$ cat config.mk
export PLATFORM = asap7
export DESIGN_NAME = axi_rd_grant_mux
export DESIGN_NICKNAME = d
export VERILOG_FILES = /design/src/rtl/axi_ic_pkg.sv /design/src/rtl/axi_onehot_mux.sv /design/src/rtl/axi_rd_grant_mux.sv
export SDC_FILE = /design/constraint.sdc
export NUM_CORES = 1
export LEC_CHECK = 0
export BUFFER_PORTS_ARGS = -buffer_cell BUFx2_ASAP7_75t_R
export CORE_ASPECT_RATIO = 0.9
export CORE_MARGIN = 1.2
export CORE_UTILIZATION = 33
export CORNER = BC
export DETAILED_ROUTE_END_ITERATION = 10
export GPL_TIMING_DRIVEN = 0
export MAX_ROUTING_LAYER = M5
export PLACE_DENSITY_LB_ADDON = 0.25
export REMOVE_ABC_BUFFERS = 1
export SLEW_MARGIN = 20
export SYNTH_ARGS = -nofsm -noshare
export SYNTH_HDL_FRONTEND = slang
export SYNTH_SLANG_ARGS = --single-unit
$ cat constraint.sdc
# times in ps, capacitances in fF
create_clock -name clk -period 370 [get_ports clk]
set_input_delay 18.5 -clock clk [delete_from_list [all_inputs] [get_ports clk]]
set_output_delay 18.5 -clock clk [all_outputs]
set_load 1 [all_outputs]
$ cat src/rtl/axi_ic_pkg.sv
// Shared definitions for the 4-master AXI interconnect: master count,
// read-path state encoding and the one-hot to index helper.
package axi_ic_pkg;

   localparam int NUM_M = 4;

   typedef enum logic [1:0] {
      IDLE = 2'd0,
      ADDR = 2'd1,
      DATA = 2'd2
   } rd_state_e;

   // OR-reduction encode: exact for one-hot, 0 for an all-zero vector.
   function automatic logic [1:0] onehot2idx(input logic [NUM_M-1:0] oh);
      logic [1:0] idx;
      idx = '0;
      for (int i = 0; i < NUM_M; i++) begin
         if (oh[i]) begin
            idx = idx | 2'(i);
         end
      end
      return idx;
   endfunction

endpackage

$ cat src/rtl/axi_onehot_mux.sv
// Four-input one-hot mux of width W; a zero select yields an all-zero output.
module axi_onehot_mux
   import axi_ic_pkg::*;
#(
   parameter int W = 8
) (
   input  logic [NUM_M*W-1:0] in_flat,
   input  logic [NUM_M-1:0]   sel,
   output logic [W-1:0]       out
);

   always_comb begin
      out = '0;
      for (int i = 0; i < NUM_M; i++) begin
         if (sel[i]) begin
            out = out | in_flat[i*W +: W];
         end
      end
   end

endmodule

$ cat src/rtl/axi_rd_grant_mux.sv
// Read-channel grant holder and router: latches the arbiter's selection,
// routes that master's AR to the slave and its R beats back until RLAST.
module axi_rd_grant_mux
   import axi_ic_pkg::*;
#(
   parameter int ADDR_W = 32,
   parameter int ID_W   = 4,
   parameter int DATA_W = 32,
   parameter int LEN_W  = 8
) (
   input  logic                    clk,
   input  logic                    rst,
   input  logic [NUM_M-1:0]        m_arvalid,
   output logic [NUM_M-1:0]        m_arready,
   input  logic [NUM_M*ADDR_W-1:0] m_araddr,
   input  logic [NUM_M*ID_W-1:0]   m_arid,
   input  logic [NUM_M*LEN_W-1:0]  m_arlen,
   output logic [NUM_M-1:0]        m_rvalid,
   input  logic [NUM_M-1:0]        m_rready,
   output logic [DATA_W-1:0]       m_rdata,
   output logic [ID_W-1:0]         m_rid,
   output logic                    m_rlast,
   output logic                    s_arvalid,
   input  logic                    s_arready,
   output logic [ADDR_W-1:0]       s_araddr,
   output logic [ID_W-1:0]         s_arid,
   output logic [LEN_W-1:0]        s_arlen,
   input  logic                    s_rvalid,
   output logic                    s_rready,
   input  logic [DATA_W-1:0]       s_rdata,
   input  logic [ID_W-1:0]         s_rid,
   input  logic                    s_rlast,
   output logic [NUM_M-1:0]        arb_req,
   input  logic [NUM_M-1:0]        arb_sel,
   output logic                    busy,
   output logic [1:0]              grant_idx
);

   rd_state_e        state_q, state_d;
   logic [NUM_M-1:0] grant_q, grant_d;
   logic [NUM_M-1:0] mux_sel;
   logic             ar_fire;
   logic             r_done;

   always_ff @(posedge clk) begin
      if (rst) begin
         state_q <= IDLE;
         grant_q <= '0;
      end else begin
         state_q <= state_d;
         grant_q <= grant_d;
      end
   end

   always_comb begin
      state_d   = state_q;
      grant_d   = grant_q;
      ar_fire   = 1'b0;
      r_done    = 1'b0;
      arb_req   = '0;
      s_arvalid = 1'b0;
      m_arready = '0;
      m_rvalid  = '0;
      s_rready  = 1'b0;
      m_rdata   = '0;
      m_rid     = '0;
      m_rlast   = 1'b0;
      case (state_q)
         IDLE: begin
            // A request with no selection simply waits; arbitration is external.
            arb_req = m_arvalid;
            if (|arb_sel) begin
               grant_d = arb_sel;
               state_d = ADDR;
            end
         end
         ADDR: begin
            ar_fire   = |(m_arvalid & grant_q) & s_arready;
            s_arvalid = |(m_arvalid & grant_q);
            m_arready = grant_q & {NUM_M{s_arready}};
            if (ar_fire) begin
               state_d = DATA;
            end
         end
         DATA: begin
            r_done   = s_rvalid & (|(m_rready & grant_q)) & s_rlast;
            m_rvalid = grant_q & {NUM_M{s_rvalid}};
            s_rready = |(m_rready & grant_q);
            m_rdata  = s_rdata;
            m_rid    = s_rid;
            m_rlast  = s_rlast;
            if (r_done) begin
               grant_d = '0;
               state_d = IDLE;
            end
         end
         default: begin
            state_d = IDLE;
            grant_d = '0;
         end
      endcase
   end

   // AR payload is only driven while the address phase is in progress.
   assign mux_sel   = (state_q == ADDR) ? grant_q : '0;
   assign busy      = (state_q != IDLE);
   assign grant_idx = onehot2idx(grant_q);

   axi_onehot_mux #(.W(ADDR_W)) u_mux_araddr (
      .in_flat (m_araddr),
      .sel     (mux_sel),
      .out     (s_araddr)
   );

   axi_onehot_mux #(.W(ID_W)) u_mux_arid (
      .in_flat (m_arid),
      .sel     (mux_sel),
      .out     (s_arid)
   );

   axi_onehot_mux #(.W(LEN_W)) u_mux_arlen (
      .in_flat (m_arlen),
      .sel     (mux_sel),
      .out     (s_arlen)
   );

endmodule
==> qor.txt, run 1 <==
Top Ports = 327
GRT Overall Usage = 18.7%
Pwr Total = 0.228 mW
Num CTS Buffers = 3
Vias = 4471
hold path start = rst
critical path, cell by cell = INVx4 > AND3x1 > AO32x1 > AO221x1 > BUFx2
Pwr Density = 4750 mW/mm^2
Post-CTS Setup Inserts = 0
Pre-antenna DRT Iters = 5
status = finished, final reports clean
RR Startpoint = state_q[1]
internal power = 0.139 mW
DPL Wire Length = 1.38 mm
WL/cell = 2.79 um
Area after DPL = 47.7 um^2
R2R cell count = 4
Peak VDD IR = 1.81 mV
clock share of power = 8.6%
adder-cell area share of the yosys netlist = 0%
clk buf depth = 2
Hold Crit Class = input port to register
drt drc = 0
Worst setup EP type = output port
clock sink total = 6
GP Congestion = 0.659
antenna cells = 0
post-layout worst setup margin = 25.6 ps
most frequent cells in the layout = BUFx2 (329), AND3x1 (50), AO32x1 (46)
CP max stage delay = 96 ps
setup TNS = 0 ps
# Max-Cap Violations = 0
1st-iter DRT viols = 182
area of the core = 74.4 um^2
row count = 30
critical path's slowest cell = DFFHQNx2
min cycle time layout = 344 ps
final number of hold-violating endpoints = 0
Leakage = 29.7 nW
post-synthesis sequential area ratio = 6.87%
share of synthesized registers carrying an async set or reset = 0%
worst hold stages = 2
Vias/cell = 7.68
CTS H-tree depth = 1
commonest non-fill, non-tap cell in the layout = BUFx2
final-report setup violation count = 0
Synth Flop Type = DFFHQNx1
pin count of the biggest net entering global routing = 51
Worst-path clk slew = 9 ps
Critical Path AT = 326 ps
cts repair resizes = 1
fin area = 48.0 um^2
Setup WS pre-CTS = 17.1 ps
RSZ-0062 raised after global routing = false
Gate Count Post-Synth = 226
largest family of logic cells by synthesized area = compound AO/OA/AOI/OAI gates
FF-to-FF setup slack = 98 ps
Reg power frac = 16.4%
vias in the first global route = 4347
worst skew pair latency = 26 ps
Final ANT Viol Nets = 0
Worst slew margin = 38.9%
XOR/XNOR Fraction of Synth Area = 0%
Buffers on Ports = 326
global-route wire length before repair = 2.24 mm
Slew Limit Fails = 0
max frequency = 2.90 GHz
Critical Path RT = 352 ps
worst hold slack = 8.83 ps
Sw Share = 38.9%
final WL = 1.63 mm
ratio of final minimum period to clock period = 93.1%
Die Ht = 10.7 um
CP Class = register to output port
slew of the pin with the lowest slew margin = 196 ps
Compound-Gate Fraction of Synth Area = 52.6%
synthesized cell area = 25.5 um^2
Yosys reg bits = 6
Avg Synthesized Cell Area = 0.113 um^2
Gate power share = 74.9%
TritonCTS clock tree = done
Distinct cells, synth = 24
Initial Utilization = 34.2%
Die Wd = 11.7 um
total gr overflow = 0
Die ar. = 125 um^2
Critical Path Source = state_q[0]
post-synthesis simple-gate area fraction = 26.2%
Post-Route Skew = 0.912 ps
startpoint kind of the worst setup timing path = register
CTS Root Cell = BUFx2
Post-layout nets = 753
layout cell share with drive strength beyond 1 = 66.3%
NetSw = 0.0886 mW
maximum fanout along the worst path = 50
P&R area growth vs syn = 88.4%
yosys warns = 1
cts hold-fix bufs = 0
final cells by class:
class / instances / area, um^2
Tap cell: 60 / 1.75
Timing Repair Buffer: 326 / 23.8
Clock buffer: 3 / 0.219
Fill cell: 470 / 26.4
Sequential cell: 6 / 1.76
Multi-Input combinational cell: 179 / 20.1
Inverter: 8 / 0.408
worst paths after layout:
check / to
max: s_araddr[19]
min reg2reg: grant_q[1]
max reg2reg: state_q[1]
min: state_q[0]
stage by stage:
step | utilization, % | instances
6_report | 64.5 | 582
5_1_grt | 64.5 | 582
4_1_cts | 64.5 | 582
3_5_place_dp | 64.2 | 579
3_3_place_gp | 64.2 | 579
2_1_floorplan | - | 193
power by group through the flow:
stage	clock, mW	sequential (mW)	combinational (mW)
floorplan	0	0.0367	0.0726
global placement	0	0.0376	0.170
detailed placement	0	0.0378	0.171
CTS	0.0202	0.0373	0.170
global route	0.0213	0.0379	0.178
finish	0.0196	0.0375	0.171
synthesized netlist by cell type (2+ instances only):
| cell | count | area share [%] |
|---|---|---|
| AOI21x1 | 2 | 0.92 |
| NOR2x1 | 4 | 1.4 |
| INVx1 | 6 | 1.0 |
| AOI22x1 | 2 | 1.1 |
| DFFHQNx1 | 6 | 6.9 |
| BUFx2 | 24 | 6.9 |
| AO21x1 | 7 | 2.4 |
| BUFx3 | 5 | 1.7 |
| BUFx12f | 4 | 4.1 |
| AND3x1 | 50 | 17 |
| AND2x2 | 9 | 3.1 |
| OA21x2 | 2 | 0.80 |
| NAND2x1 | 4 | 1.4 |
| AO32x1 | 46 | 21 |
| AND4x1 | 2 | 0.80 |
| AO221x1 | 45 | 26 |
registers in the layout (all words and copies together) (netlist names):
signal / cells
state_q: 2
grant_q: 4
cells by family after synthesis:
kind of cell	Yosys count
AND/OR/NAND/NOR	74
AO/OA/AOI/OAI	105
flip-flops	6
buffers and inverters	41
metal layers:
metal  routed length (um)  up-vias  global-route usage [%]
M1                      -     1577                       -
M2                    412     2006                    23.4
M3                    620      636                    24.3
M4                    303      252                    11.4
M5                    289        0                    13.2
M6                      0        0                       -
M7                      0        -                       -
worst max-delay path, delay by kind of cell (launching register included):
| family | cells | cell delay [ps] |
|---|---|---|
| flip-flops | 1 | 96 |
| AND/OR/NAND/NOR | 1 | 77 |
| AO/OA/AOI/OAI | 2 | 72 |
| buffers and inverters | 2 | 34 |
(Power assumes the default switching activity.)
==> run 2, diff against run 1 <==
- BUFFER_PORTS_ARGS: -buffer_cell BUFx2_ASAP7_75t_R -> unset
- CORE_AREA: unset -> 1.2 1.2 10 10.2
- CORE_ASPECT_RATIO: 0.9 -> unset
- CORE_MARGIN: 1.2 -> unset
- CORE_UTILIZATION: 33 -> unset
- DIE_AREA: unset -> 0 0 11.2 11.4
- DONT_BUFFER_PORTS: unset -> 1
==> run 2 against run 1 <==
Setup slack better by 35 ps. Critical endpoint is now s_arlen[2]. First-iteration DRC count down 19%. Total power shrank 36%. Worst hold slack got worse by 4.7 ps. Utilization decreased by 32 points. Clock-buffer cell count unchanged.
==> qor.txt, run 2 (synthesized netlist as in run 1, its figures left out) <==
Post-CTS Setup Inserts = 0 (unchanged)
final WL = 1.25 mm (-23%)
GP Congestion = 0.662 (+0.39%)
min cycle time layout = 310 ps (-34.5 ps)
RSZ-0062 raised after global routing = false
clock sink total = 6 (unchanged)
total gr overflow = 0 (unchanged)
WL M2 = 335 um (-19%)
final number of hold-violating endpoints = 0 (unchanged)
Top Ports = 327 (unchanged)
DPL Wire Length = 1.05 mm (-24%)
Post-Route Skew = 1.01 ps (+0.0951 ps)
area of the core = 75.6 um^2 (+1.6%)
cts hold-fix bufs = 1 (+1)
commonest non-fill, non-tap cell in the layout = AND3x1
layout cell share with drive strength beyond 1 = 11.1% (-55 points)
Initial Utilization = 33.7% (-0.55 points)
Hold Crit Class = input port to register
Vias = 3033 (-32%)
Critical Path AT = 291 ps (-35 ps)
Critical Path RT = 352 ps (about the same)
routed wl M3 = 458 um (-26%)
Worst setup EP type = output port
TritonCTS clock tree = done
Die Ht = 11.4 um (+6.2%)
vias in the first global route = 2892 (-33%)
1st-iter DRT viols = 148 (-19%)
CP max stage delay = 66 ps (-30 ps)
Pwr Density = 5860 mW/mm^2 (+23%)
slew of the pin with the lowest slew margin = 191 ps (-5.02 ps)
FILL cells = 348 (-26%)
Pre-antenna DRT Iters = 4 (-1)
P&R area growth vs syn = -2.75%
final-report setup violation count = 0 (unchanged)
GRT Overall Usage = 13.5% (-5.2 points)
Most flops, register = grant_q
cts repair resizes = 0 (-1)
max frequency = 3.23 GHz (+11%)
Die ar. = 128 um^2 (+2.1%)
worst skew pair latency = 26 ps (about the same)
ratio of final minimum period to clock period = 83.8% (-9.3 points)
# Max-Cap Violations = 0 (unchanged)
Vias/cell = 11.5 (+50%)
startpoint kind of the worst setup timing path = register
M4 WL = 276 um (-8.9%)
CP Class = register to output port
CTS Root Cell = BUFx2
Worst-path clk slew = 9 ps (about the same)
final core occ = 32.8% (-32 points)
most frequent cells in the layout = AND3x1 (50), AO32x1 (46), AO221x1 (45)
post-layout worst setup margin = 60.1 ps (+34.5 ps)
antenna cells = 0 (unchanged)
Worst slew margin = 40.4% (+1.6 points)
Pwr Total = 0.145 mW (-36%)
Post-layout nets = 430 (-43%)
global-route wire length before repair = 1.68 mm (-25%)
status = finished, final reports clean
clk buf depth = 2 (unchanged)
Setup WS pre-CTS = 34.1 ps (+17.0 ps)
Slew Limit Fails = 0 (unchanged)
drt drc = 0 (unchanged)
CTS H-tree depth = 1 (unchanged)
maximum fanout along the worst path = 43 (-14%)
critical path, cell by cell = BUFx6f > INVx4 > AND3x1 > AO32x1 > AO221x1
Largest regs = grant_q (4), state_q (2)
WL/cell = 4.75 um (+70%)
setup TNS = 0 ps (unchanged)
Num CTS Buffers = 3 (unchanged)
Buffers on Ports = 0 (-100%)
worst hold slack = 4.08 ps (-4.75 ps)
critical path's slowest cell = DFFHQNx1
Final ANT Viol Nets = 0 (unchanged)
Leakage = 14.3 nW (-52%)
row count = 32 (+6.7%)
Die Wd = 11.2 um (-3.9%)
Peak VDD IR = 1.24 mV (-31%)
pin count of the biggest net entering global routing = 51 (unchanged)
max reg flops = 4 (unchanged)
## run 2: worst max-delay path: cells and delay by family (launching register included)
kind,cells,cell delay [ps]
AOI/OAI and AO/OA,2,75
DFF,1,66
and+or+nand+nor,1,65
buffers and inverters,2,37
## run 2: metal layers
metal,part of all wire [%],track usage (%),up-vias
M7,0,-,-
M6,0,-,0
M5,14,8.76,0
M4,22,7.89,174
M3,37,17.0,527
M2,27,18.7,1401
M1,-,-,931
## run 2: path summary, 6_finish.rpt
path | start | end | slack (ps) | cells after the start
setup / recovery | state_q[0] | s_arlen[2] | 60 | 5
hold / removal | arb_sel[3] | grant_q[3] | 4 | 2
setup reg to reg | state_q[1] | state_q[1] | 107 | 4
hold reg to reg | grant_q[1] | grant_q[1] | 56 | 2
## run 2: report_power, final
| group | switching, mW | total [mW] | leakage [nW] | internal [mW] |
|---|---|---|---|---|
| clock | 0.00842 | 0.0192 | 0.130 | 0.0108 |
| sequential | 0.00473 | 0.0324 | 0.965 | 0.0277 |
| combinational | 0.0533 | 0.0935 | 13.2 | 0.0401 |
## run 2: cell type report
cell class | count | area, um^2 | area share (%)
Clock buffer | 3 | 0.219 | 0.883
Inverter | 8 | 0.408 | 1.65
Multi-Input combinational cell | 179 | 20.1 | 81.0
Sequential cell | 6 | 1.75 | 7.07
Tap cell | 64 | 1.87 | 7.54
Timing Repair Buffer | 3 | 0.452 | 1.83
## run 2: metrics by stage
step / instances / instance area (um^2)
2_1_floorplan: 193 / 22.2
3_3_place_gp: 257 / 24.1
3_5_place_dp: 257 / 24.1
4_1_cts: 261 / 24.4
5_1_grt: 263 / 24.8
6_report: 263 / 24.8
==> run 3, diff against run 2 <==
- ABC_AREA: unset -> 1
- CORE_AREA: 1.2 1.2 10 10.2 -> unset
- CORE_ASPECT_RATIO: unset -> 0.9
- CORE_MARGIN: unset -> 1.2
- CORE_UTILIZATION: unset -> 43
- DIE_AREA: 0 0 11.2 11.4 -> unset
- clock period: 370 -> 320 ps (I/O delays scaled with it)
==> run 3 against run 2 <==
Final cell count is 38% higher. Sequential cell count unchanged. Largest power group unchanged. First-iteration DRC count shrank 43%. Via count increased by 5.2%. Die area decreased by 2.3%. Utilization grew 10 points. Sequential power rose to 2.7 times the previous value. Cell area rose by 30%. Total power rose to 3.6 times the previous value. Routed wire length increased by 4.1%. Global-route usage rose by 1.1 points.
==> qor.txt, run 3 <==
area fraction of the dominant cell type after synthesis = 24.9% (-0.89 points)
XOR/XNOR Fraction of Synth Area = 0% (unchanged)
r2r endpoint = state_q[1]
cell taking the most area after synthesis = AND3x1
Vias/cell = 8.81 (-24%)
setup TNS = 0 ps (unchanged)
Buffers on Ports = 0 (unchanged)
Hold Crit Class = input port to register
Pre-antenna DRT Iters = 3 (-1)
Leakage = 22.8 nW (+59%)
Distinct cells, synth = 24 (unchanged)
TritonCTS clock tree = done
FF-to-FF setup slack = 46 ps (-60 ps)
clk buf depth = 2 (unchanged)
Die Wd = 11.6 um (+3.9%)
share of synthesized registers carrying an async set or reset = 0% (unchanged)
GP Congestion = 0.633 (-4.3%)
R2R cell count = 5 (+1)
Pwr Total = 0.520 mW (+260%)
RSZ-0062 raised after global routing = false
hold path start = rst
vias in the first global route = 3153 (+9.0%)
commonest non-fill, non-tap cell in the layout = AND3x1
Yosys reg bits = 6 (unchanged)
multi-input logic area = 27.3 um^2 (+36%)
Die Ht = 10.7 um (-6.0%)
Area after DPL = 31.4 um^2 (+30%)
Hold Path Sink = grant_q[1]
slew of the pin with the lowest slew margin = 143 ps (-48.0 ps)
top cells by area, synth = AND3x1 (25%), AO22x1 (17%), AO21x1 (12%)
worst skew pair latency = 27 ps (about the same)
pin count of the biggest net entering global routing = 46 (-9.8%)
FILL cells = 385 (+11%)
adder-cell area share of the yosys netlist = 0% (unchanged)
final number of hold-violating endpoints = 0 (unchanged)
startpoint kind of the worst setup timing path = register
DPL Wire Length = 1.09 mm (+3.9%)
row count = 30 (-6.3%)
largest family of logic cells by synthesized area = simple AND/OR/NAND/NOR gates
top cells by count, synth = AND3x1 (94), AO21x1 (44), AO22x1 (44), OR2x2 (44), BUFx2 (20)
min cycle time layout = 305 ps
Top Ports = 327 (unchanged)
Slew Limit Fails = 0 (unchanged)
GRT Overall Usage = 14.7% (+1.1 points)
1st-iter DRT viols = 84 (-43%)
Peak VDD IR = 4.29 mV (+240%)
Post-layout nets = 533 (+24%)
worst hold slack = 3.15 ps (-0.937 ps)
Synth Flop Type = DFFHQNx1
Worst-path clk slew = 10 ps (about the same)
final-report setup violation count = 0 (unchanged)
Initial Utilization = 44.5% (+11 points)
Post-Route Skew = 1.45 ps (+0.446 ps)
most frequent cell after synthesis = AND3x1
RR Startpoint = state_q[1]
total gr overflow = 0 (unchanged)
Pwr Density = 16200 mW/mm^2 (+180%)
area of the core = 74.4 um^2 (-1.6%)
P&R area growth vs syn = -2.74% (about the same)
Die ar. = 125 um^2 (-2.3%)
# Max-Cap Violations = 0 (unchanged)
Worst slew margin = 55.4% (+15 points)
Most flops, register = grant_q
post-synthesis simple-gate area fraction = 45.4% (+19 points)
final core occ = 43.2% (+10 points)
layout cell share with drive strength beyond 1 = 22.8% (+12 points)
ratio of final minimum period to clock period = 95.2%
status = finished, final reports clean
CP Class = register to output port
fin area = 32.1 um^2 (+30%)
CTS H-tree depth = 1 (unchanged)
Num CTS Buffers = 3 (unchanged)
Largest regs = grant_q (4), state_q (2)
worst hold stages = 2 (unchanged)
clock sink total = 6 (unchanged)
Final ANT Viol Nets = 0 (unchanged)
Avg Synthesized Cell Area = 0.101 um^2 (-10%)
CTS Root Cell = BUFx2
Worst setup EP type = output port
register area = 1.76 um^2 (+0.83%)
most frequent cells in the layout = AND3x1 (94), AO22x1 (44), AO21x1 (44), OR2x2 (44), NAND2x1 (15)
Critical Path AT = 289 ps (-3 ps)
Post-CTS Setup Inserts = 0 (unchanged)
yosys warns = 1 (unchanged)
synthesized cell area = 33.1 um^2 (+30%)
post-synthesis sequential area ratio = 5.29% (-1.6 points)
Critical Path RT = 304 ps (-47 ps)
drt drc = 0 (unchanged)
antenna cells = 0 (unchanged)
Vias = 3191 (+5.2%)
Gate Count Post-Synth = 326 (+44%)
max reg flops = 4 (unchanged)
WL/cell = 3.59 um (-24%)
maximum fanout along the worst path = 39 (-9.3%)
global-route wire length before repair = 1.77 mm (+5.5%)
Compound-Gate Fraction of Synth Area = 36.8% (-16 points)
max frequency = 3.28 GHz
final WL = 1.30 mm (+4.1%)
[run 3: changes by cell type in the layout (fill, tap and decap cells not counted), moves of 6 or more]
cell,previous run,this run
AND2x2,9,1
AND3x1,50,94
AO21x1,7,44
AO221x1,45,0
AO22x1,1,44
AO32x1,46,0
AOI21x1,2,8
NAND2x1,4,15
OAI21x1,0,7
OR2x2,1,44
[run 3: layout make-up]
| type | count | area share (%) |
|---|---|---|
| Sequential cell | 6 | 5.49 |
| Clock buffer | 3 | 0.680 |
| Multi-Input combinational cell | 274 | 84.9 |
| Inverter | 14 | 2.31 |
| Tap cell | 60 | 5.44 |
| Timing Repair Buffer | 5 | 1.13 |
[run 3: critical path: stages, from the launching register on]
cell	delay, ps
DFFHQNx1	65
INVx2	63
NOR2x2	62
AND3x1	23
AO21x1	15
OR2x2	17
[run 3: metrics by stage]
step / worst slack, ps / instances
finish: 15.3 / 362
global route: 1.46 / 362
CTS: 22.6 / 362
detailed placement: -44.2 / 353
global placement: -39.1 / 353
floorplan: -0.703 / 293
[run 3: how the worst max path moves through the flow]
stage	startpoint	to	slack, ps	depth (start not counted)
floorplan	state_q[1]	state_q[1]	-0.7	5
global placement	state_q[1]	state_q[1]	-39	5
detailed placement	state_q[1]	state_q[1]	-44	5
CTS	state_q[1]	s_araddr[10]	23	5
global route	state_q[1]	s_arlen[7]	1	5
finish	state_q[1]	s_arlen[7]	15	5
[run 3: repair_timing]
item,in CTS,in global routing
resized for setup,3,0
hold buffers,5,0
endpoints found under the setup margin,55,0
endpoints found under the hold margin,6,0
[run 3: metal layers]
metal / up-vias / GRT usage, % / wire length (um)
M7: - / - / 0
M4: 206 / 7.79 / 266
M5: 0 / 10.8 / 243
M6: 0 / - / 0
M3: 435 / 16.9 / 432
M1: 1140 / - / -
M2: 1410 / 21.4 / 356
[run 3: power breakdown]
group	switching [mW]	total [mW]	internal, mW
Combinational	0.233	0.409	0.176
Clock	0.0105	0.0230	0.0124
Sequential	0.0422	0.0873	0.0450
[run 3: cell families after synthesis]
logic type / after synthesis
and+or+nand+nor: 164
DFF: 6
buffers and inverters: 47
AOI/OAI and AO/OA: 109
